==> config.mk <==
export PLATFORM = asap7
export DESIGN_NAME = if_stage
export DESIGN_NICKNAME = d
export VERILOG_FILES = /design/src/rtl/if_stage.sv
export SDC_FILE = /design/constraint.sdc
export NUM_CORES = 1
export LEC_CHECK = 0
export BUFFER_PORTS_ARGS = -buffer_cell BUFx3_ASAP7_75t_R
export CAP_MARGIN = 40
export CELL_PAD_IN_SITES_DETAIL_PLACEMENT = 1
export CELL_PAD_IN_SITES_GLOBAL_PLACEMENT = 2
export CORE_ASPECT_RATIO = 0.8
export CORE_MARGIN = 1
export CORE_UTILIZATION = 41
export CORNER = TC
export CTS_BUF_LIST = BUFx4_ASAP7_75t_R BUFx8_ASAP7_75t_R BUFx16f_ASAP7_75t_R
export DETAILED_ROUTE_END_ITERATION = 12
export PLACE_DENSITY = 0.94
export SLEW_MARGIN = 40
export SYNTH_ARGS = -nofsm -noshare
export SYNTH_HDL_FRONTEND = slang
export SYNTH_SLANG_ARGS = --single-unit
==> constraint.sdc <==
# times in ps, capacitances in fF
create_clock -name clk -period 980 [get_ports clk]
set_input_delay 294 -clock clk [delete_from_list [all_inputs] [get_ports clk]]
set_output_delay 294 -clock clk [all_outputs]
set_load 5 [all_outputs]
==> src/rtl/if_stage.sv <==
// Fetch stage: issues I-RAM reads from fetch_pc, buffers {inst, pc, adef} in a 2-entry FIFO for ID.
// Latency: issue N, rdata N+1, right_valid N+2; backpressure via issue credit (count + inflight - pop < 2).
// Optional macro IF_ADEF_CHECK_EN: misaligned fetch PCs deliver adef=1 with a zeroed instruction.
`timescale 1ns/1ps
module if_stage #(
  parameter logic [31:0] RESET_PC = 32'h1c000000
) (
  input  logic        clk,
  input  logic        reset,
  output logic        inst_ram_en,
  output logic [31:0] inst_ram_addr,
  input  logic [31:0] inst_ram_rdata,
  input  logic        br_taken,
  input  logic [31:0] br_target,
  input  logic        flush,
  input  logic [31:0] flush_pc,
  output logic [31:0] Inst,
  output logic [31:0] PC,
  output logic        excp_adef,
  output logic        right_valid,
  input  logic        right_ready
);

  typedef struct packed {
    logic [31:0] inst;
    logic [31:0] pc;
    logic        adef;
  } entry_t;

  entry_t      ent0, ent1, new_ent;
  logic [1:0]  count;
  logic [31:0] fetch_pc, inflight_pc, target;
  logic        inflight, inflight_discard;
  logic        pop, push, issue, redirect;
  logic [2:0]  occ;

  always_comb begin
    pop      = right_valid & right_ready;
    redirect = flush | br_taken;
    target   = flush ? flush_pc : br_target;
    occ      = {1'b0, count} + {2'b00, inflight};
    // Gating with reset keeps the RAM quiet while reset is held.
    issue    = reset & ~redirect & (occ < (3'd2 + {2'b00, pop}));
    push     = inflight & ~inflight_discard & ~redirect;
    new_ent.pc = inflight_pc;
`ifdef IF_ADEF_CHECK_EN
    new_ent.adef = |inflight_pc[1:0];
    new_ent.inst = new_ent.adef ? 32'h0 : inst_ram_rdata;
`else
    new_ent.adef = 1'b0;
    new_ent.inst = inst_ram_rdata;
`endif
  end

  assign inst_ram_en   = issue;
  assign inst_ram_addr = {fetch_pc[31:2], 2'b00};
  assign right_valid   = (count != 2'd0);
  assign Inst          = ent0.inst;
  assign PC            = ent0.pc;
  assign excp_adef     = ent0.adef;

  always_ff @(posedge clk or negedge reset) begin
    if (!reset) begin
      fetch_pc         <= RESET_PC;
      inflight         <= 1'b0;
      inflight_pc      <= 32'h0;
      inflight_discard <= 1'b0;
      count            <= 2'd0;
      ent0             <= '0;
      ent1             <= '0;
    end else begin
      inflight         <= issue;
      // A redirect poisons anything still outstanding from before it.
      inflight_discard <= redirect;
      if (issue) begin
        inflight_pc <= fetch_pc;
        fetch_pc    <= fetch_pc + 32'd4;
      end else if (redirect) begin
        fetch_pc <= target;
      end

      if (redirect) begin
        count <= 2'd0;
      end else begin
        case ({push, pop})
          2'b10: begin
            if (count == 2'd0) ent0 <= new_ent;
            else               ent1 <= new_ent;
            count <= count + 2'd1;
          end
          2'b01: begin
            ent0  <= ent1;
            count <= count - 2'd1;
          end
          2'b11: begin
            if (count == 2'd1) begin
              ent0 <= new_ent;
            end else begin
              ent0 <= ent1;
              ent1 <= new_ent;
            end
          end
          default: ;
        endcase
      end
    end
  end

  a_no_overflow: assert property (@(posedge clk) disable iff (!reset)
    !(push && !pop && (count == 2'd2)));

endmodule

==> asap7_excerpts/config.mk <==
# Some lines of asap7/config.mk
# A value set with ?= is a default, which the design's own settings replace.
export DONT_USE_CELLS          = *x1p*_ASAP7* *xp*_ASAP7*
export DONT_USE_CELLS          += SDF* ICG*
export IO_PLACER_H             ?= M4
export IO_PLACER_V             ?= M5
export PLACE_DENSITY ?= 0.60
export MIN_ROUTING_LAYER       ?= M2
export MIN_CLK_ROUTING_LAYER   ?= M4
export MAX_ROUTING_LAYER       ?= M7
==> asap7_excerpts/tech.lef <==
# Some lines of asap7/lef/asap7_tech_1x_201209.lef
LAYER M2
  TYPE ROUTING ;
  DIRECTION HORIZONTAL ;
  WIDTH 0.018 ;
  PITCH 0.045 0.036 ;
END M2
LAYER M3
  TYPE ROUTING ;
  DIRECTION VERTICAL ;
  PITCH 0.036 ;
  WIDTH 0.018 ;
END M3
LAYER M4
  TYPE ROUTING ;
  DIRECTION HORIZONTAL ;
  PITCH 0.048 ;
  WIDTH 0.024 ;
END M4
LAYER M5
  TYPE ROUTING ;
  DIRECTION VERTICAL ;
  PITCH 0.048 ;
  WIDTH 0.024 ;
END M5
LAYER M6
  TYPE ROUTING ;
  DIRECTION HORIZONTAL ;
  PITCH 0.064 ;
  WIDTH 0.032 ;
END M6
LAYER M7
  TYPE ROUTING ;
  DIRECTION VERTICAL ;
  PITCH 0.064 ;
  WIDTH 0.032 ;
  TYPE ROUTING ;
  DIRECTION VERTICAL ;
END M7
# Some lines of asap7/lef/asap7sc7p5t_28_R_1x_220121a.lef
SITE asap7sc7p5t
  CLASS CORE ;
  SIZE 0.054 BY 0.270 ;
END asap7sc7p5t
==> asap7_excerpts/setRC.tcl <==
# Some lines of asap7/setRC.tcl
# kohm/um and fF/um, for estimates until the routed wires are extracted.
set_layer_rc -layer M2 -resistance 4.62311E-02 -capacitance 1.84542E-01
set_layer_rc -layer M3 -resistance 3.63251E-02 -capacitance 1.53955E-01
set_layer_rc -layer M4 -resistance 2.03083E-02 -capacitance 1.89434E-01
set_layer_rc -layer M5 -resistance 1.93005E-02 -capacitance 1.71593E-01
set_layer_rc -layer M6 -resistance 1.18619E-02 -capacitance 1.76146E-01
set_layer_rc -layer M7 -resistance 1.25311E-02 -capacitance 1.47030E-01
set_wire_rc -signal -resistance 3.23151E-02 -capacitance 1.73323E-01
set_wire_rc -clock -resistance 5.13971E-02 -capacitance 1.44549E-01
==> asap7_excerpts/cells.lib <==
/* An excerpt, not the whole library; the values are those that the flow read. It holds, for a
   selection of cell families, the type with the most instances after synthesis of the first run.
   Some cells of the worst setup path after synthesis of the first run are included. Delay tables
   are given for some arcs of that path, cut to the rows and columns near its slews and loads. All
   files have the units and conditions of the first. Other cells, attributes and tables are omitted.
   */
/* asap7/lib/NLDM/asap7sc7p5t_AO_RVT_TT_nldm_211120.lib.gz */
library (asap7sc7p5t_AO_RVT_TT_nldm_211120) {
  delay_model : table_lookup;
  capacitive_load_unit (1,ff);
  leakage_power_unit : "1pW";
  time_unit : "1ps";
  voltage_unit : "1V";
  nom_temperature : 25;
  nom_voltage : 0.7;
  operating_conditions (PVT_0P7V_25C) {
    process : 1;
    temperature : 25;
    voltage : 0.7;
  }
  cell (AO21x1_ASAP7_75t_R) {
    area : 0.08748;
    leakage_power () {
      value : 121.333;
    }
    pin (Y) {
      direction : output;
      function : "(A1 * A2) + (B)";
    }
    pin (A1) {
      direction : input;
      capacitance : 0.556025;
    }
    pin (A2) {
      direction : input;
      capacitance : 0.57002;
    }
    pin (B) {
      direction : input;
      capacitance : 0.570737;
    }
  }
}
/* asap7/lib/NLDM/asap7sc7p5t_INVBUF_RVT_TT_nldm_220122.lib.gz */
library (asap7sc7p5t_INVBUF_RVT_TT_nldm_211120) {
  lu_table_template (delay_template_7x7_x1) {
    variable_1 : input_net_transition;
    variable_2 : total_output_net_capacitance;
  }
  cell (BUFx2_ASAP7_75t_R) {
    area : 0.0729;
    pin (Y) {
      direction : output;
      function : "A";
      timing () {
        related_pin : "A";
        timing_sense : positive_unate;
        timing_type : combinational;
        cell_rise (delay_template_7x7_x1) {
          index_1 ("10, 20");
          index_2 ("5.76, 11.52");
          values ( \
            "28.3809, 39.8884", \
            "31.5351, 43.0399" \
          );
        }
      }
    }
    pin (A) {
      direction : input;
      capacitance : 0.534279;
    }
  }
  cell (INVx1_ASAP7_75t_R) {
    area : 0.04374;
    leakage_power () {
      value : 51.1588;
    }
    pin (Y) {
      direction : output;
      function : "!A";
    }
    pin (A) {
      direction : input;
      capacitance : 0.619928;
    }
  }
  cell (INVx2_ASAP7_75t_R) {
    area : 0.05832;
    pin (Y) {
      direction : output;
      function : "!A";
      timing () {
        related_pin : "A";
        timing_sense : negative_unate;
        timing_type : combinational;
        cell_rise (delay_template_7x7_x1) {
          index_1 ("10, 20, 40");
          index_2 ("11.52, 23.04");
          values ( \
            "28.3718, 51.0889", \
            "32.1129, 54.7735", \
            "39.6002, 62.1793" \
          );
        }
      }
    }
    pin (A) {
      direction : input;
      capacitance : 1.19281;
    }
  }
}
/* asap7/lib/NLDM/asap7sc7p5t_SEQ_RVT_TT_nldm_220123.lib */
library (asap7sc7p5t_SEQ_RVT_TT_nldm_220123) {
  cell (DFFASRHQNx1_ASAP7_75t_R) {
    area : 0.37908;
    leakage_power () {
      value : 288.555;
    }
    pin (QN) {
      direction : output;
      function : "IQN";
    }
    pin (CLK) {
      direction : input;
      capacitance : 0.462899;
    }
    pin (D) {
      direction : input;
      capacitance : 0.561679;
    }
    pin (RESETN) {
      direction : input;
      capacitance : 0.73979;
    }
    pin (SETN) {
      direction : input;
      capacitance : 1.07945;
    }
    ff (IQN,IQNN) {
      clear : "!SETN";
      clocked_on : "CLK";
      next_state : "!D";
      preset : "!RESETN";
    }
  }
}
/* asap7/lib/NLDM/asap7sc7p5t_SIMPLE_RVT_TT_nldm_211120.lib.gz */
library (asap7sc7p5t_SIMPLE_RVT_TT_nldm_211120) {
  lu_table_template (delay_template_7x7_x1) {
    variable_1 : input_net_transition;
    variable_2 : total_output_net_capacitance;
  }
  cell (AND2x2_ASAP7_75t_R) {
    area : 0.08748;
    pin (Y) {
      direction : output;
      function : "(A * B)";
      timing () {
        related_pin : "B";
        timing_sense : positive_unate;
        timing_type : combinational;
        cell_rise (delay_template_7x7_x1) {
          index_1 ("10, 20, 40");
          index_2 ("2.88, 5.76");
          values ( \
            "24.6474, 30.9179", \
            "27.6689, 33.958", \
            "32.8519, 39.2134" \
          );
        }
      }
    }
    pin (A) {
      direction : input;
      capacitance : 0.483326;
    }
    pin (B) {
      direction : input;
      capacitance : 0.526322;
    }
  }
  cell (NAND2x1_ASAP7_75t_R) {
    area : 0.08748;
    pin (Y) {
      direction : output;
      function : "(!A) + (!B)";
      timing () {
        related_pin : "B";
        timing_sense : negative_unate;
        timing_type : combinational;
        cell_fall (delay_template_7x7_x1) {
          index_1 ("20, 40, 80");
          index_2 ("1.44, 2.88, 5.76");
          values ( \
            "13.1088, 17.7457, 25.9856", \
            "16.8992, 23.1671, 32.7547", \
            "21.3879, 30.0204, 43.0511" \
          );
        }
      }
    }
    pin (A) {
      direction : input;
      capacitance : 0.990183;
    }
    pin (B) {
      direction : input;
      capacitance : 0.990331;
    }
  }
  cell (NOR2x1_ASAP7_75t_R) {
    area : 0.08748;
    pin (Y) {
      direction : output;
      function : "(!A * !B)";
      timing () {
        related_pin : "B";
        timing_sense : negative_unate;
        timing_type : combinational;
        cell_rise (delay_template_7x7_x1) {
          index_1 ("10, 20, 40");
          index_2 ("0.72, 1.44");
          values ( \
            "9.71345, 12.7294", \
            "12.2779, 15.8252", \
            "15.6756, 20.4139" \
          );
        }
      }
    }
    pin (A) {
      direction : input;
      capacitance : 1.00136;
    }
    pin (B) {
      direction : input;
      capacitance : 1.01718;
    }
  }
}
Use of the excerpt's cells after synthesis of the first run.
Cells by type: DFFASRHQNx1 (count 196, area 74.300 µm²); INVx1 (count 138, area 6.036 µm²); AO21x1 (count 119, area 10.410 µm²); BUFx2 (count 119, area 8.675 µm²); NAND2x1 (count 72, area 6.299 µm²); AND2x2 (count 52, area 4.549 µm²); NOR2x1 (count 7, area 0.612 µm²); INVx2 (count 1, area 0.058 µm²); other types (29) (count 416, area 46.408 µm²); total (count 1120, area 157.347 µm²).

Cell delays on the worst setup path before layout of the first run. Ideal clock, no wire load.

Path kind: in2out. Input arrival: 294.0 ps.

Arcs: BUFx2 (arc A to Y, transitions fall to fall, slew at the input 0.0 ps, fanout 9, load capacitance 6.67 fF, arc delay 26.6 ps, arrival at the output 320.6 ps); NOR2x1 (arc B to Y, transitions fall to rise, slew at the input 26.6 ps, fanout 2, load capacitance 1.15 fF, arc delay 15.8 ps, arrival at the output 336.4 ps); BUFx2 (arc A to Y, transitions rise to rise, slew at the input 19.2 ps, fanout 10, load capacitance 6.57 fF, arc delay 32.9 ps, arrival at the output 369.3 ps); AND2x2 (arc B to Y, transitions rise to rise, slew at the input 32.5 ps, fanout 8, load capacitance 4.18 fF, arc delay 33.8 ps, arrival at the output 403.0 ps); NAND2x1 (arc B to Y, transitions rise to fall, slew at the input 23.8 ps, fanout 2, load capacitance 1.82 fF, arc delay 15.1 ps, arrival at the output 418.2 ps); INVx2 (arc A to Y, transitions fall to rise, slew at the input 19.2 ps, fanout 11, load capacitance 12.04 fF, arc delay 32.8 ps, arrival at the output 451.0 ps).

Arrival time: 451.0 ps. Required time: 686.0 ps. Setup slack: 235.0 ps.

==> results.ini, run 1 <==
[clock_tree]
cts-resized-gates=0
htreeDepth=4
cts_made_buffers=17
path_clk_slew_ps=18
holdBufCountCts=0
clkLatencyLatePin_ps=84
clock_sinks=196
cts-root-buf=BUFx8
tritoncts=done
cts_setup_buffers=0
cts.path.max_buffers=2

[power_and_ir_drop]
p_clk_share_pct=36.3
comb_power_share_pct=25.5
p_int_uw=443
p_sw_uw=218
netSwitchingFraction_pct=32.9
sequentialPowerShare_pct=38.3
leakagePower_uw=0.158
ir_drop_mv=1.86
p_total_uw=660
p_per_area_nw_per_um2=3440

[sta]
fin_tns_setup_ps=0
rsz0062_at_grt=no
slew_headroom_pct=45.2
fin_crit_ps=809
post-route-period-util_pct=82.5
tightest_slew_ps=175
finalHoldViolCount=0
finalClockSkew_ps=7.90
fmax_mhz=1240
slew_viol_final=0
finalSetupViolCount=0

[detailed_routing]
wl_m4_um=440
vias_per_cell=7.65
ant_nets=0
wl_m3_um=1930
drt_pass1_iterations=4
detail_route.wl_per_cell_um=2.57
drtIter0Drc=243
drc=0
totalWireLength_um=4080
wl_m2_um=1580
dr_total_vias=12100

[synth]
ys_seq_area_share_pct=47.2
async_flop_share_pct=100
syn_inst=1120
synth_top_area_cell=DFFASRHQNx1
avgSynthCellArea_um2=0.140
ys_top_cells_by_count=DFFASRHQNx1, INVx1, AO21x1, BUFx2
synth_flop_cell=DFFASRHQNx1
synth_area_leaders=DFFASRHQNx1, AO21x1, BUFx2
synth-seq-cells=196
synth.most_common_cell=DFFASRHQNx1
syn_area_um2=157
synthDistinctLibCells=37
yosysWarnings=1
yosysTopAreaCellShare_pct=47.2

[placed_design]
place.gp.congestion=0.561
placed_cells=1538
io_buffers=196
dp.final_hpwl_um=2710

[run]
maxCapViolCount=0

[worst_setup_path]
reg2reg_depth=7
crit_path_end_kind=output pin
cp_max_fo=16
crit_path_start=right_ready
reg2reg_from=count[1]
r2r-end=inflight_pc[12]
critPathKind=primary input to output pin
crit_required_ps=686
crit_path_start_kind=primary input
ff2ff_setup_slack_ps=571
critPathArrivalTime_ps=515

[grt]
overflow=0
grt_usage_pct=10.6
grt_max_degree=91
grt_pass1_wl_um=6250
grt_pass1_vias=11200

[worst_hold_path]
worstHoldPathCells=1
min_to=ent1[29]
hp-start=ent1[29]
min_path_type=register to register

[layout]
nFillCells=2517
synthToLayoutAreaGrowth_pct=22.1
antenna_cells=0
drive_gt1_share_pct=33.5
layout.cells.non_filler=1585
layout.nets=1545

[floorplanning]
fp.dieH_um=19.5
die_area_um2=467
initial_core_util_pct=41.6
ios=200
row_count=64
fp.coreArea_um2=378
die_w_um=23.9

[outcome]
status=finished clean

==> sequential cells by signal (all words and copies together) (netlist names) <==
name / count
inflight_discard: 1
Inst: 32
fetch_pc: 32
inflight_pc: 32
PC: 32
inflight: 1
count: 2
ent1: 64
==> cells in the final DEF, fill, tap and decap left out, types with 2 or more instances in the layout <==
| cell type | n |
|---|---|
| BUFx12f | 2 |
| OR2x2 | 6 |
| OA222x2 | 5 |
| OA31x2 | 3 |
| INVx3 | 4 |
| BUFx6f | 7 |
| AND4x1 | 8 |
| DFFASRHQNx1 | 196 |
| BUFx12 | 2 |
| OAI21x1 | 10 |
| BUFx24 | 2 |
| OR4x1 | 17 |
| OR3x1 | 21 |
| OA22x2 | 4 |
| BUFx16f | 22 |
| INVx1 | 137 |
| CKINVDCx5p33 | 3 |
| AND2x2 | 52 |
| OR5x1 | 10 |
| AO21x1 | 119 |
| NOR2x1 | 7 |
| OA211x2 | 69 |
| BUFx8 | 5 |
| NOR3x1 | 2 |
| XNOR2x2 | 13 |
| AND3x1 | 69 |
| NAND2x1 | 72 |
| AO32x1 | 8 |
| INVx6 | 3 |
| AOI21x1 | 72 |
| TIELOx1 | 3 |
| OA21x2 | 71 |
| AO221x1 | 3 |
| AOI22x1 | 14 |
| TIEHIx1 | 196 |
| BUFx10 | 3 |
| BUFx3 | 205 |
==> critical path, cell delays in order <==
cell and delay (ps):
BUFx3 16, OA21x2 28, AO21x1 61, NAND2x1 43, INVx2 33, BUFx3 35
==> worst max path at each step <==
stage                  endpoint  cells after the start
floorplan           inst_ram_en                      6
CTS                 inst_ram_en                      6
detailed placement  inst_ram_en                      6
finish              inst_ram_en                      6
global route        inst_ram_en                      6
global placement    inst_ram_en                      6
==> through the flow <==
step / setup slack [ps] / hold slack, ps / util, % / cell area [um2]
6_report: 171 / 56.6 / 50.8 / 192
5_1_grt: 164 / 57.9 / 50.8 / 192
4_1_cts: 176 / 56.8 / 49.8 / 188
3_5_place_dp: 179 / 57.1 / 47.7 / 180
3_3_place_gp: 179 / 56.3 / 47.4 / 179
2_1_floorplan: 235 / 55.0 / - / 166
==> layer usage <==
metal	part of all wire [%]	vias up	GRT usage, %
M1	-	4253	-
M2	39	6801	25.7
M3	47	906	20.4
M4	11	171	3.70
M5	3.2	0	2.49
M6	0	0	0
M7	0	-	0
==> final cells by class <==
class                      count  area (um2)  share of cell area, %
multi-input combinational    662        68.0                   35.4
timing repair buffer         229        23.6                   12.3
sequential                   196        74.3                   38.7
tie                          199        8.70                   4.53
tap                          128        3.73                   1.94
clock inverter                11        1.72                  0.895
clock buffer                  21        6.01                   3.13
inverter                     139        6.12                   3.19
==> logic make-up after synthesis <==
logic type / share of synthesized area, %
simple gates: 15.3
buf+inv: 9.53
other cells: 0.0556
xor+xnor: 1.33
flops: 47.2
compound gates: 26.6
==> power by group through the flow <==
| stage | logic, uW | registers [uW] | clock network (uW) |
|---|---|---|---|
| 4_1_cts | 166 | 253 | 241 |
| 2_1_floorplan | 119 | 252 | 0 |
| 3_3_place_gp | 164 | 256 | 0 |
| 3_5_place_dp | 166 | 257 | 0 |
| 6_report | 168 | 253 | 239 |
| 5_1_grt | 176 | 254 | 248 |
Note: power is estimated with default switching activity, not from simulation.
==> run 2: changes to the inputs <==
CORE_UTILIZATION = 35   (was 41)
PLACE_DENSITY = 0.86   (was 0.94)
clock period = 700 ps   (was 980 ps; I/O delays follow)
==> run 2 against run 1 <==
Design area is 0.58% lower. Critical path depth stayed put. Register-to-register slack got worse by 250 ps. Power is 39% higher. First-iteration DRC count rose by 61%. Cell count rose by 0.13%. Highest routed layer unchanged. Clock power increased by 38%. Sequential share of layout area is 0.22 points higher. Largest cell class unchanged.
==> results.ini, run 2 (synthesis gave the netlist of run 1 again) <==
[outcome]
status=finished clean

[grt]
grt_max_degree=135  ; +48%
grt_pass1_vias=11000  ; -1.2%
grt_usage_pct=9.17  ; -1.4 points
grt_pass1_wl_um=6270  ; +0.35%
overflow=0  ; unchanged

[floorplanning]
row_count=69  ; +7.8%
initial_core_util_pct=35.7  ; -5.9 points
die_w_um=25.7  ; +7.5%
fp.coreArea_um2=441  ; +17%
fp.dieH_um=21.0  ; +7.4%
ios=200  ; unchanged
die_area_um2=539  ; +15%

[worst_setup_path]
cp_max_fo=26  ; +10
r2r-end=count[0]
cp_slowest_cell=BUFx3
reg2reg_from=inflight
reg2reg_depth=6  ; -1
crit_path_end_kind=output pin
critPathKind=primary input to output pin
ff2ff_setup_slack_ps=322  ; -249 ps
critPathArrivalTime_ps=404  ; -111 ps
cpMostUsedCell=BUFx3
crit_path_start_kind=primary input
crit_path_start=flush
crit_end=inst_ram_en
path_cells=BUFx3, NOR2x1, AND2x2, NAND2x1, INVx2, BUFx3
cpPeakStageDelay_ps=42  ; -19 ps
crit_required_ps=490  ; -196 ps

[sta]
fin_tns_setup_ps=0  ; unchanged
finalHoldViolCount=0  ; unchanged
whs_ps=56.7  ; +0.158 ps
fmax_mhz=1630
rsz0062_at_grt=no
slew_viol_final=0  ; unchanged
fin_crit_ps=614
finalSetupViolCount=0  ; unchanged
post-route-period-util_pct=87.7
slew_headroom_pct=45.6  ; +0.32 points
finalClockSkew_ps=6.95  ; -0.950 ps
tightest_slew_ps=174  ; -1.02 ps

[power_and_ir_drop]
p_per_area_nw_per_um2=4800  ; +40%
leakagePower_uw=0.155  ; -1.9%
ir_drop_mv=2.02  ; +8.2%

[worst_hold_path]
min_path_type=register to register

[placed_design]
placed_cells=1549  ; +0.72%
io_buffers=196  ; unchanged
dp.final_hpwl_um=2760  ; +1.6%
place.gp.congestion=0.577  ; +2.8%

[detailed_routing]
detail_route.wl_per_cell_um=2.59  ; +0.83%
wl_m2_um=1730  ; +9.8%
wl_m4_um=429  ; -2.5%
wl_m3_um=1820  ; -5.5%
ant_nets=0  ; unchanged
dr_total_vias=12000  ; -1.1%
drt_pass1_iterations=4  ; unchanged
drc=0  ; unchanged
vias_per_cell=7.56  ; -1.2%
drtIter0Drc=392  ; +61%
totalWireLength_um=4120  ; +0.96%

[layout]
nFillCells=2736  ; +8.7%
drive_gt1_share_pct=33.1  ; -0.37 points
layout_commonest_cell=BUFx3
post-route-util_pct=43.3  ; -7.5 points
layout.nets=1537  ; -0.52%
antenna_cells=0  ; unchanged
layout.cells.non_filler=1587  ; +0.13%
multi_input_area_um2=68.0  ; unchanged
largest_register=ent1
synthToLayoutAreaGrowth_pct=21.4
layout_common_cells=BUFx3, DFFASRHQNx1, TIEHIx1
regArea_um2=74.3  ; unchanged
largest_register_ffs=64  ; unchanged

[clock_tree]
cts-root-buf=BUFx8
clkLatencyLatePin_ps=82  ; -2 ps
htreeDepth=4  ; unchanged
tritoncts=done
holdBufCountCts=0  ; unchanged
cts-resized-gates=0  ; unchanged
clock_sinks=196  ; unchanged
cts_made_buffers=17  ; unchanged
path_clk_slew_ps=14  ; -3 ps
cts.path.max_buffers=2  ; unchanged
cts_setup_buffers=0  ; unchanged

[run]
maxCapViolCount=0  ; unchanged

run 2: cell types whose count changed in the layout (fill, tap and decap cells not counted), moves of 2 or more:
cell | previous run | this run
BUFx16f | 22 | 18
BUFx6f | 7 | 3
BUFx8 | 5 | 2
BUFx10 | 3 | 1
BUFx24 | 2 | 4
BUFx3 | 205 | 207
CKINVDCx6p67 | 0 | 2
run 2: layout make-up:
| class | instances | share of cell area [%] |
|---|---|---|
| Multi-Input combinational cell | 662 | 35.6 |
| Sequential cell | 196 | 38.9 |
| Inverter | 139 | 3.21 |
| Clock buffer | 18 | 2.87 |
| Timing Repair Buffer | 221 | 11.6 |
| Tie cell | 199 | 4.56 |
| Tap cell | 138 | 2.11 |
| Clock inverter | 14 | 1.20 |
run 2: how the worst min path moves through the flow:
stage	startpoint	to	cells after the start
2_1_floorplan	ent1[1]	ent1[1]	1
3_3_place_gp	ent1[21]	ent1[21]	1
3_5_place_dp	ent1[4]	ent1[4]	1
4_1_cts	ent1[4]	ent1[4]	1
5_1_grt	ent1[9]	ent1[9]	1
6_report	ent1[32]	ent1[32]	1
run 2: per-layer routing:
layer / GRT usage [%] / part of all wire (%)
M6: 0 / 0
M5: 2.07 / 3.2
M4: 3.46 / 10
M3: 16.7 / 44
M2: 23.0 / 42
M7: 0 / 0
run 2: where the power goes:
group / leakage [uW] / switching, uW / internal, uW
registers: 0.0363 / 33.0 / 321
clock network: 0.0105 / 151 / 179
logic: 0.109 / 125 / 108
run 2: stage by stage:
step / setup WS (ps) / total power (uW) / cell area (um2)
2_1_floorplan: 123 / 519 / 166
3_3_place_gp: 88.3 / 590 / 180
3_5_place_dp: 88.3 / 592 / 181
4_1_cts: 87.9 / 920 / 189
5_1_grt: 79.6 / 944 / 191
6_report: 86.1 / 916 / 191
run 2: critical path, delay by kind of cell:
| family | cells | cell delay, ps |
|---|---|---|
| buf+inv | 3 | 104 |
| simple gates | 3 | 84 |
